File: src/rtl/opamp_seq_pkg.sv
// Shared state encoding and default timing for the opamp mux sequencer.
package opamp_seq_pkg;

  typedef logic [1:0] state_t;

  localparam state_t ST_IDLE    = 2'd0;
  localparam state_t ST_SETTLE  = 2'd1;
  localparam state_t ST_CONNECT = 2'd2;
  localparam state_t ST_BBM     = 2'd3;

  localparam int SETTLE_CYCLES_DEF = 16;
  localparam int DWELL_CYCLES_DEF  = 64;
  localparam int BBM_CYCLES_DEF    = 2;

endpackage

File: src/rtl/opamp_seq_next_ch.sv
// Finds the next set mask bit above idx, wrapping to the lowest set bit.
// With from_zero=1 it simply returns the lowest set bit.
module opamp_seq_next_ch #(
  parameter int N_CH  = 4,
  parameter int SEL_W = 3
) (
  input  logic [N_CH-1:0]  mask,
  input  logic [SEL_W-1:0] idx,
  input  logic             from_zero,
  output logic [SEL_W-1:0] next_ch,
  output logic             wrap,
  output logic             found
);

  logic [SEL_W-1:0] above_ch;
  logic [SEL_W-1:0] low_ch;
  logic             above_found;
  logic             low_found;

  // NOTE: every always_comb output gets a default first so no latch is inferred.
  always_comb begin
    above_ch    = '0;
    low_ch      = '0;
    above_found = 1'b0;
    low_found   = 1'b0;
    // Descending scan: the last hit written is the lowest qualifying bit.
    for (int i = N_CH - 1; i >= 0; i--) begin
      if (mask[i]) begin
        low_ch    = SEL_W'(i);
        low_found = 1'b1;
        if (from_zero || (i > int'(idx))) begin
          above_ch    = SEL_W'(i);
          above_found = 1'b1;
        end
      end
    end
  end

  assign found   = low_found;
  assign wrap    = ~above_found;
  assign next_ch = above_found ? above_ch : low_ch;

endmodule

File: src/rtl/opamp_mux_sequencer.sv
// Sequences opamp enable / output switch per channel with settle, dwell and
// break-before-make phases; auto sweep over a mask or manual req/ack service.
module opamp_mux_sequencer
  import opamp_seq_pkg::*;
#(
  parameter int N_CH          = 4,
  parameter int SEL_W         = 3,
  parameter int CNT_W         = 8,
  parameter int SETTLE_CYCLES = SETTLE_CYCLES_DEF,
  parameter int DWELL_CYCLES  = DWELL_CYCLES_DEF,
  parameter int BBM_CYCLES    = BBM_CYCLES_DEF
) (
  input  logic             clk,
  input  logic             rst,
  input  logic             start,
  input  logic             stop,
  input  logic             loop,
  input  logic [N_CH-1:0]  ch_mask,
  input  logic             man_req,
  input  logic [SEL_W-1:0] man_sel,
  output logic             man_ack,
  output logic             man_err,
  output logic [N_CH-1:0]  opamp_en,
  output logic [N_CH-1:0]  sw_en,
  output logic [SEL_W-1:0] cur_ch,
  output logic             busy,
  output logic             done
);

  localparam logic [CNT_W-1:0] SETTLE_LOAD = CNT_W'(SETTLE_CYCLES - 1);
  localparam logic [CNT_W-1:0] DWELL_LOAD  = CNT_W'(DWELL_CYCLES - 1);
  localparam logic [CNT_W-1:0] BBM_LOAD    = CNT_W'(BBM_CYCLES - 1);

  state_t           state;
  logic [CNT_W-1:0] cnt;
  logic [SEL_W-1:0] ch;
  logic [N_CH-1:0]  mask_q;
  logic             manual;
  logic             aborted;
  logic             done_q;
  logic             man_err_q;
  logic             man_req_q;

  logic [N_CH-1:0]  search_mask;
  logic             search_first;
  logic [SEL_W-1:0] search_ch;
  logic             search_wrap;
  logic             search_found;
  logic             man_sel_ok;
  logic [N_CH-1:0]  ch_onehot;

  // One search unit: lowest set bit of ch_mask in IDLE, successor of ch otherwise.
  assign search_first = (state == ST_IDLE);
  assign search_mask  = search_first ? ch_mask : mask_q;
  assign man_sel_ok   = ({1'b0, man_sel} < (SEL_W + 1)'(N_CH));

  opamp_seq_next_ch #(
    .N_CH  (N_CH),
    .SEL_W (SEL_W)
  ) u_next_ch (
    .mask      (search_mask),
    .idx       (ch),
    .from_zero (search_first),
    .next_ch   (search_ch),
    .wrap      (search_wrap),
    .found     (search_found)
  );

  // NOTE: sequential state uses non-blocking assignments so every register samples pre-edge values.
  always_ff @(posedge clk) begin
    if (rst) begin
      state     <= ST_IDLE;
      cnt       <= '0;
      ch        <= '0;
      mask_q    <= '0;
      manual    <= 1'b0;
      aborted   <= 1'b0;
      done_q    <= 1'b0;
      man_err_q <= 1'b0;
      man_req_q <= 1'b0;
    end else begin
      done_q    <= 1'b0;
      man_err_q <= 1'b0;
      man_req_q <= man_req;
      case (state)
        ST_IDLE: begin
          if (!stop) begin
            if (man_req && man_sel_ok) begin
              state   <= ST_SETTLE;
              ch      <= man_sel;
              manual  <= 1'b1;
              aborted <= 1'b0;
              cnt     <= SETTLE_LOAD;
            end else if (man_req) begin
              man_err_q <= ~man_req_q;
            end else if (start && search_found) begin
              state   <= ST_SETTLE;
              ch      <= search_ch;
              mask_q  <= ch_mask;
              manual  <= 1'b0;
              aborted <= 1'b0;
              cnt     <= SETTLE_LOAD;
            end
          end
        end
        ST_SETTLE: begin
          if (stop) begin
            state   <= ST_BBM;
            aborted <= 1'b1;
            cnt     <= BBM_LOAD;
          end else if (cnt == '0) begin
            state <= ST_CONNECT;
            cnt   <= DWELL_LOAD;
          end else begin
            cnt <= cnt - 1'b1;
          end
        end
        ST_CONNECT: begin
          if (stop) begin
            state   <= ST_BBM;
            aborted <= 1'b1;
            cnt     <= BBM_LOAD;
          end else if (manual ? !man_req : (cnt == '0)) begin
            state <= ST_BBM;
            cnt   <= BBM_LOAD;
          end else if (!manual) begin
            cnt <= cnt - 1'b1;
          end
        end
        ST_BBM: begin
          if (stop) aborted <= 1'b1;
          if (cnt != '0) begin
            cnt <= cnt - 1'b1;
          end else if (manual || aborted || stop || (search_wrap && !loop)) begin
            // A completed single sweep is the only exit that reports done.
            done_q <= !manual && !aborted && !stop;
            state  <= ST_IDLE;
            ch     <= '0;
          end else begin
            state <= ST_SETTLE;
            ch    <= search_ch;
            cnt   <= SETTLE_LOAD;
          end
        end
        default: state <= ST_IDLE;
      endcase
    end
  end

  assign ch_onehot = N_CH'(1) << ch;
  assign opamp_en  = ((state == ST_SETTLE) || (state == ST_CONNECT)) ? ch_onehot : '0;
  assign sw_en     = (state == ST_CONNECT) ? ch_onehot : '0;
  assign man_ack   = manual && (state == ST_CONNECT);
  assign cur_ch    = ch;
  assign busy      = (state != ST_IDLE);
  assign done      = done_q;
  assign man_err   = man_err_q;

  a_sw_onehot: assert property (@(posedge clk) disable iff (rst) $onehot0(sw_en));
  a_en_onehot: assert property (@(posedge clk) disable iff (rst) $onehot0(opamp_en));
  a_sw_subset: assert property (@(posedge clk) disable iff (rst) ((sw_en & ~opamp_en) == '0));

endmodule

File: config.mk
export PLATFORM = ihp-sg13g2
export DESIGN_NAME = opamp_mux_sequencer
export DESIGN_NICKNAME = d
export VERILOG_FILES = /design/src/rtl/opamp_seq_pkg.sv /design/src/rtl/opamp_seq_next_ch.sv /design/src/rtl/opamp_mux_sequencer.sv
export SDC_FILE = /design/constraint.sdc
export NUM_CORES = 1
export LEC_CHECK = 0
export ABC_CLOCK_PERIOD_IN_PS = 2100
export BUFFER_PORTS_ARGS = -buffer_cell sg13g2_buf_2
export CAP_MARGIN = 10
export CORE_MARGIN = 35
export CORE_UTILIZATION = 57
export CTS_CLUSTER_DIAMETER = 50
export DETAILED_ROUTE_END_ITERATION = 8
export HOLD_SLACK_MARGIN = 0.15
export PLACE_DENSITY = 0.81
export SLEW_MARGIN = 20
export SYNTH_ARGS = -nofsm -noshare
export SYNTH_HDL_FRONTEND = slang
export SYNTH_HIERARCHICAL = 1
export SYNTH_SLANG_ARGS = --single-unit
File: constraint.sdc
create_clock -name clk -period 2.1 [get_ports clk]
set_clock_uncertainty 0.1 [all_clocks]
set_input_delay 0.21 -clock clk [delete_from_list [all_inputs] [get_ports clk]]
set_output_delay 0.21 -clock clk [all_outputs]
set_load 0.02 [all_outputs]
==> results.ini, run 1 <==
[timing]
grt_setup_unrepaired = false
slew_headroom = 0.867
fin_crit_sh = 0.941
slew_violations = 0
setup_ws_ns = 0.125
worstMarginPinSlew_ns = 0.333
fmax_ghz = 0.506
finalHoldViolations = 0
min_period_ns = 1.98
setup_tns_ns = 0
drv_fanout = 0
finalSetupViolCount = 0

[layout]
drive_gt1_frac = 0.142
instances_no_fill = 268
fin_util = 0.711
fillers = 249
antennaDiodeCount = 0
nNetsFinal = 281
area.growth.synth_to_final_pct = 18.7

[synth]
ys_warn_count = 4
synth.area.top_cells = dfrbpq_1 37%, mux2_1 8.8%, nor2_1 5.0%
synth.distinct_cells = 30
synthMuxAreaShare = 0.0877
synth_top_area_share = 0.372
netlist_area_sq_um = 2900
syn_avg_cell_area_sq_um = 14.1
ys_seq_elements = 22
synth_xor_area_frac = 0
synth_flop_cell = dfrbpq_1
synthCells = 206
synthSimpleGateAreaFrac = 0.320
synth_compound_area_frac = 0.161
yosys.area.top_type = dfrbpq_1
synth_comb_area_leader = simple AND/OR/NAND/NOR gates
ys_seq_area_frac = 0.372

[worst_hold_path]
worst_hold_path.endpoint = cnt[7]$_SDFFE_PP0P_
min_from = cnt[7]$_SDFFE_PP0P_
hp-class = reg2reg
min_path_cells = 2

[global_route]
antenna_found_initial = 0
grt_pass1_wl_um = 9390
grt_max_degree = 9
grt_pass1_vias = 1588
overflow = 0
grt_use_total = 0.0411

[die]
nWellTaps = 0
initial_utilization = 0.599
die_x_um = 141
rows = 18
io_pins = 28
die_area_sq_um = 20000
die_height_um = 141
coreArea_sq_um = 4830

[run_status]
status = complete, no violations

[placed_design]
hpwl_um = 4950
routabilityCongestion = 0.524
dp.cells = 258
dp_worst_setup_slack_ns = 0.0873
place.port_buffers = 27

[clock_tree]
cts_max_path_buffers = 2
cts_made_buffers = 5
root_buffer = buf_4
htree_num_levels = 2
clk_pin_slew_ns = 0.05
cts_tree = done
clk_latency_ns = 0.19
cts.sinks = 22
cts_setup_buffers = 0

[critical_path]
critPathArrivalTime_ns = 1.93
startpoint_type = flop
reg2reg_depth = 12
r2r_end = cnt[1]$_SDFFE_PP0P_
r2r-start = state[0]$_SDFFE_PP0P_
slowest_stage = a221oi_1
ff2ff_setup_slack_ns = 0.12
max_stage_delay_ns = 0.25
crit_path_cell_trace = nor2_2, buf_1, nand2b_1, a21oi_2, or2_1, and2_1, nand2b_1, a21oi_2, a221oi_1, buf_1, nand3_1, o21ai_1
endpoint_kind = flop
cp.required_ns = 2.06
crit_fanout = 7
critical_path_class = reg2reg

[drt]
wl_metal4_um = 81
wirelength_um = 5970
drc = 0
metal2Wirelength_um = 3000
vias = 1534
ant_nets = 0
viasPerCell = 5.72
dr.pass1.iters = 4
wl_per_cell_um = 22.3
drtIter0Drc = 45
wl_metal3_um = 2890

[power_and_ir_drop]
switchingPower_mw = 0.469
power_leakage_nw = 100
powerDensity_nw_per_um2 = 429
intPower_mw = 1.01
power.share.clock = 0.124
vdd_drop_max_mv = 4.64
p_seq_frac = 0.477
combPwrFrac = 0.399
switching_share = 0.317

[run]
drv_cap = 0

==> cells in the mapped netlist (4+ instances only) <==
cell type,number
a21o_1,9
a21oi_1,12
a22oi_1,4
and2_1,15
buf_1,5
dfrbpq_1,22
inv_1,13
mux2_1,14
nand2_1,14
nand2b_1,6
nand3_1,7
nand3b_1,5
nor2_1,20
nor2b_1,7
nor3_1,6
nor4_1,6
o21ai_1,14
or2_1,6
==> worst max path at each step <==
stage | cells past startpoint | to | slack (ns) | start
floorplan | 13 | cnt[4]$_SDFFE_PP0P_ | 0.13 | state[0]$_SDFFE_PP0P_
global placement | 12 | cnt[2]$_SDFFE_PP0P_ | 0.18 | state[0]$_SDFFE_PP0P_
detailed placement | 12 | cnt[1]$_SDFFE_PP0P_ | 0.09 | state[0]$_SDFFE_PP0P_
CTS | 12 | cnt[1]$_SDFFE_PP0P_ | 0.07 | state[0]$_SDFFE_PP0P_
global route | 11 | cnt[2]$_SDFFE_PP0P_ | 0.02 | state[0]$_SDFFE_PP0P_
finish | 12 | cnt[1]$_SDFFE_PP0P_ | 0.12 | state[0]$_SDFFE_PP0P_
==> flip-flops by register name (all words and copies together) (netlist names) <==
name and count:
cnt 8, mask_q 4, cur_ch 3, state 2
aborted 1, done 1, man_err 1, man_req_q 1
manual 1
==> layout make-up <==
type                    count  area [sq um]  area share
flip-flops and latches     22          1080       0.313
tie cells                  23           167      0.0485
clock inverters             2          10.9     0.00317
inverters                  13          70.8      0.0206
multi-input cells         160          1650       0.480
repair buffers             43           388       0.113
clock buffers               5          72.6      0.0211
==> power groups by stage <==
stage / Clock, mW / Combinational, mW / Sequential (mW)
global route: 0.202 / 0.647 / 0.709
floorplan: 0 / 0.447 / 0.701
detailed placement: 0 / 0.577 / 0.709
finish: 0.184 / 0.589 / 0.704
global placement: 0 / 0.570 / 0.708
CTS: 0.188 / 0.583 / 0.702
==> metrics by stage <==
step	hold WS [ns]	total power, mW	area, sq um
detailed placement	0.165	1.29	3300
floorplan	0.125	1.15	3050
global placement	0.139	1.28	3300
finish	0.176	1.48	3440
global route	0.184	1.56	3440
CTS	0.179	1.47	3430
==> cell families (layout without fill, tap and decap cells) <==
kind of cell           after synthesis  in the layout
flip-flops                          22             22
multiplexers                        14             14
AND/OR/NAND/NOR                    102            102
buffers and inverters               22             63
AO/OA/AOI/OAI                       44             44
other                                2             23
==> critical path, delay by kind of cell, from the launching register on <==
| kind | cells | cell delay, ns |
|---|---|---|
| DFF | 1 | 0.24 |
| and+or+nand+nor | 6 | 0.63 |
| buffers and inverters | 2 | 0.32 |
| AOI/OAI and AO/OA | 4 | 0.54 |
==> what timing repair did <==
item / CTS / global route
resized for setup: 0 / 1
endpoints found under the setup margin: 0 / 6
endpoints found under the hold margin: 6 / 0
hold buffers: 3 / 0
==> layer usage <==
metal	global-route usage	share of wire	vias up
Metal4	0	0.014	0
Metal3	0.0705	0.48	27
Metal5	0	0	-
Metal2	0.0964	0.50	681
Metal1	-	-	826
==> layout by cell type, fill, tap and decap left out <==
cell type,count
nor3_2,1
a21o_1,9
dfrbpq_1,22
dlygate4sd3_1,3
buf_4,5
nor4_1,6
nand3_1,7
buf_1,13
nand2_1,14
nor2_1,19
buf_2,27
nor2_2,2
and2_1,15
or2_2,1
a221oi_1,3
mux2_1,14
tiehi,22
nor3_1,6
nor2b_1,7
nand3b_1,5
nand4_1,1
o21ai_1,14
a22oi_1,4
or3_1,3
tielo,1
inv_1,15
a21oi_2,2
and3_1,3
or2_1,6
a21oi_1,12
nand2b_1,6
(Power assumes the default switching activity.)
==> run 2: changes to the inputs <==
--- a/config.mk
+++ b/config.mk
@@ -5,6 +5,7 @@
 export SDC_FILE = /design/constraint.sdc
 export NUM_CORES = 1
 export LEC_CHECK = 0
+export ABC_AREA = 1
 export ABC_CLOCK_PERIOD_IN_PS = 2100
 export BUFFER_PORTS_ARGS = -buffer_cell sg13g2_buf_2
 export CAP_MARGIN = 10
@@ -13,7 +14,7 @@
 export CTS_CLUSTER_DIAMETER = 50
 export DETAILED_ROUTE_END_ITERATION = 8
 export HOLD_SLACK_MARGIN = 0.15
-export PLACE_DENSITY = 0.81
+export PLACE_DENSITY = 0.94
 export SLEW_MARGIN = 20
 export SYNTH_ARGS = -nofsm -noshare
 export SYNTH_HDL_FRONTEND = slang
==> results.ini, run 2 <==
[power_and_ir_drop]
report.power.total_mw = 1.67  ; was 1.48 mW
power_leakage_nw = 80.8  ; was 100 nW
powerDensity_nw_per_um2 = 499  ; was 429 nW/um^2
vdd_drop_max_mv = 7.11  ; was 4.64 mV

[critical_path]
r2r-start = state[0]$_SDFFE_PP0P_  ; unchanged
critPathArrivalTime_ns = 1.95  ; was 1.93 ns
reg2reg_depth = 14  ; was 12
startpoint_type = flop  ; unchanged
critical_path_class = reg2reg  ; unchanged
ff2ff_setup_slack_ns = 0.14  ; was 0.12 ns
max_stage_delay_ns = 0.24  ; was 0.25 ns
cp.required_ns = 2.09  ; was 2.06 ns
path_delay_family = simple AND/OR/NAND/NOR gates  ; unchanged
r2r_end = cnt[7]$_SDFFE_PP0P_  ; was cnt[1]$_SDFFE_PP0P_
crit_top_cell = nor2_1
slowest_stage = nand3_1  ; was a221oi_1
endpoint_kind = flop  ; unchanged
critPathBufInv = 3  ; was 2
crit_path_cell_trace = nor2_1, buf_2, o21ai_1, inv_1, nor2_1, a21oi_2, and2_1, nand2b_1, a21oi_1, nand3_1, nand2_2, buf_1, a21oi_1, nor2_1  ; was nor2_2, buf_1, nand2b_1, a21oi_2, or2_1, and2_1, nand2b_1, a21oi_2, a221oi_1, buf_1, nand3_1, o21ai_1
crit_fanout = 7  ; unchanged

[global_route]
overflow = 0  ; unchanged
grt_max_degree = 9  ; unchanged
antenna_found_initial = 0  ; unchanged
grt_pass1_vias = 1624  ; was 1588
grt_use_total = 0.0429  ; was 0.0411
grt_pass1_wl_um = 9680  ; was 9390 um

[timing]
finalHoldViolations = 0  ; unchanged
drv_fanout = 0  ; unchanged
finalSetupViolCount = 0  ; unchanged
setup_ws_ns = 0.137  ; was 0.125 ns
slew_headroom = 0.887  ; was 0.867
setup_tns_ns = 0  ; unchanged
min_period_ns = 1.96  ; was 1.98 ns
finalHoldWorstSlack_ns = 0.154  ; was 0.176 ns
worstMarginPinSlew_ns = 0.283  ; was 0.333 ns
fmax_ghz = 0.509  ; was 0.506 GHz
fin_crit_sh = 0.935  ; was 0.941
slew_violations = 0  ; unchanged

[synth]
ys_seq_elements = 22  ; unchanged
synth_xor_area_frac = 0.0160  ; was 0
synth_comb_area_leader = simple AND/OR/NAND/NOR gates  ; unchanged
netlist_area_sq_um = 2710  ; was 2900 sq um
synth_flop_cell = dfrbpq_1  ; unchanged
synthCells = 221  ; was 206
synth.area.top_cells = dfrbpq_1 40%, nand2_1 10%, a21oi_1 7.4%  ; was dfrbpq_1 37%, mux2_1 8.8%, nor2_1 5.0%
yosys.area.top_type = dfrbpq_1  ; unchanged
synth_top_area_share = 0.397  ; was 0.372
ys_seq_area_frac = 0.397  ; was 0.372
ys_warn_count = 4  ; unchanged
synth_compound_area_frac = 0.144  ; was 0.161
yosys-top-cells-count = 38 x nand2_1, 32 x inv_1, 22 x a21oi_1, 22 x dfrbpq_1, 19 x nand3_1  ; was 22 x dfrbpq_1, 20 x nor2_1, 15 x and2_1
syn_avg_cell_area_sq_um = 12.3  ; was 14.1 sq um
synth.distinct_cells = 25  ; was 30
synthMuxAreaShare = 0  ; was 0.0877
synth_most_common_cell = nand2_1  ; was dfrbpq_1
synthSimpleGateAreaFrac = 0.352  ; was 0.320

[worst_hold_path]
min_path_cells = 1  ; was 2
min_from = man_req_q$_SDFF_PP0_  ; was cnt[7]$_SDFFE_PP0P_
worst_hold_path.endpoint = man_err$_SDFF_PP0_  ; was cnt[7]$_SDFFE_PP0P_
hp-class = reg2reg  ; unchanged

[drt]
metal2Wirelength_um = 3260  ; was 3000 um
viasPerCell = 5.62  ; was 5.72
dr.pass1.iters = 4  ; unchanged
wl_metal4_um = 266  ; was 81 um
ant_nets = 0  ; unchanged
wl_per_cell_um = 21.9  ; was 22.3 um
wl_metal3_um = 2750  ; was 2890 um
drtIter0Drc = 145  ; was 45
vias = 1629  ; was 1534
wirelength_um = 6350  ; was 5970 um
drc = 0  ; unchanged

[die]
initial_utilization = 0.615  ; was 0.599
coreArea_sq_um = 4410  ; was 4830 sq um
rows = 17  ; was 18
io_pins = 28  ; unchanged
die_height_um = 139  ; was 141 um
die_x_um = 139  ; was 141 um
die_area_sq_um = 19300  ; was 20000 sq um
nWellTaps = 0  ; unchanged

[clock_tree]
cts_tree = done  ; unchanged
cts_made_buffers = 5  ; unchanged
cts_max_path_buffers = 2  ; unchanged
htree_num_levels = 2  ; unchanged
clk_pin_slew_ns = 0.07  ; was 0.05 ns
clk_latency_ns = 0.21  ; was 0.19 ns
root_buffer = buf_2  ; was buf_4
cts.sinks = 22  ; unchanged

[layout]
fin_util = 0.761  ; was 0.711
multi_input_area_sq_um = 1400  ; was 1650 sq um
ff_latch_area_sq_um = 1080  ; about the same
area.growth.synth_to_final_pct = 23.7  ; was 18.7%
antennaDiodeCount = 0  ; unchanged
nNetsFinal = 303  ; was 281
top_register = cnt  ; unchanged
layout_commonest_cell = nand2_1  ; was buf_2
most-common-layout-cells = 38 x nand2_1, 34 x inv_1, 34 x buf_2  ; was 27 x buf_2, 22 x dfrbpq_1, 22 x tiehi
largest_reg_flops = 8  ; unchanged
fillers = 221  ; was 249
drive_gt1_frac = 0.162  ; was 0.142

[placed_design]
hpwl_um = 4810  ; was 4950 um
place.port_buffers = 27  ; unchanged
routabilityCongestion = 0.512  ; was 0.524
dp_worst_setup_slack_ns = 0.143  ; was 0.0873 ns

[run]
drv_cap = 0  ; unchanged

[run_status]
status = complete, no violations  ; unchanged

run 2: cell count changes after synthesis, moves of 9 or more:
cell     previous run  this run
inv_1              13        32
and2_1             15         2
nand2_1            14        38
nand3_1             7        19
a21oi_1            12        22
a21o_1              9         0
mux2_1             14         0
run 2: kinds of logic after synthesis:
| kind of cell | Yosys count |
|---|---|
| compound gates | 42 |
| flops | 22 |
| simple gates | 112 |
| buf+inv | 40 |
| xor+xnor | 3 |
| other cells | 2 |
run 2: layout make-up:
class / count / share of cell area
inverter: 34 / 0.0562
multi-input combinational: 157 / 0.417
clock buffer: 5 / 0.0135
clock inverter: 2 / 0.00324
sequential: 22 / 0.322
tie: 23 / 0.0497
timing repair buffer: 47 / 0.139
run 2: metrics by stage:
step | instances | cell area (sq um)
after floorplan | 242 | 2870
after global placement | 272 | 3130
after detailed placement | 272 | 3130
after CTS | 286 | 3300
after global routing | 290 | 3360
final | 290 | 3360
run 2: worst max path at each step:
stage                          start             endpoint  cells after the start
3_5_place_dp   state[1]$_SDFFE_PP0P_  cnt[0]$_SDFFE_PP0P_                     13
3_3_place_gp   state[1]$_SDFFE_PP0P_  cnt[0]$_SDFFE_PP0P_                     14
2_1_floorplan  state[1]$_SDFFE_PP0P_  cnt[0]$_SDFFE_PP0P_                     14
4_1_cts        state[1]$_SDFFE_PP0P_  cnt[4]$_SDFFE_PP0P_                     14
5_1_grt        state[0]$_SDFFE_PP0P_  cnt[2]$_SDFFE_PP0P_                     14
6_report       state[0]$_SDFFE_PP0P_  cnt[7]$_SDFFE_PP0P_                     14
run 2: power by group:
part	switching, mW	internal (mW)
clock	0.0926	0.0505
sequential	0.0504	0.697
combinational	0.494	0.289
run 2: per-layer routing:
layer / track usage / part of all wire
Metal4: 0 / 0.042
Metal3: 0.0726 / 0.43
Metal2: 0.102 / 0.51
Metal5: 0 / 0.011
run 2: repair_timing:
action / 4_1_cts / 5_1_grt
hold endpoints to repair: 8 / 1
setup endpoints to repair: 0 / 11
setup buffers: 0 / 3
resized for setup: 0 / 5
hold buffers: 7 / 1
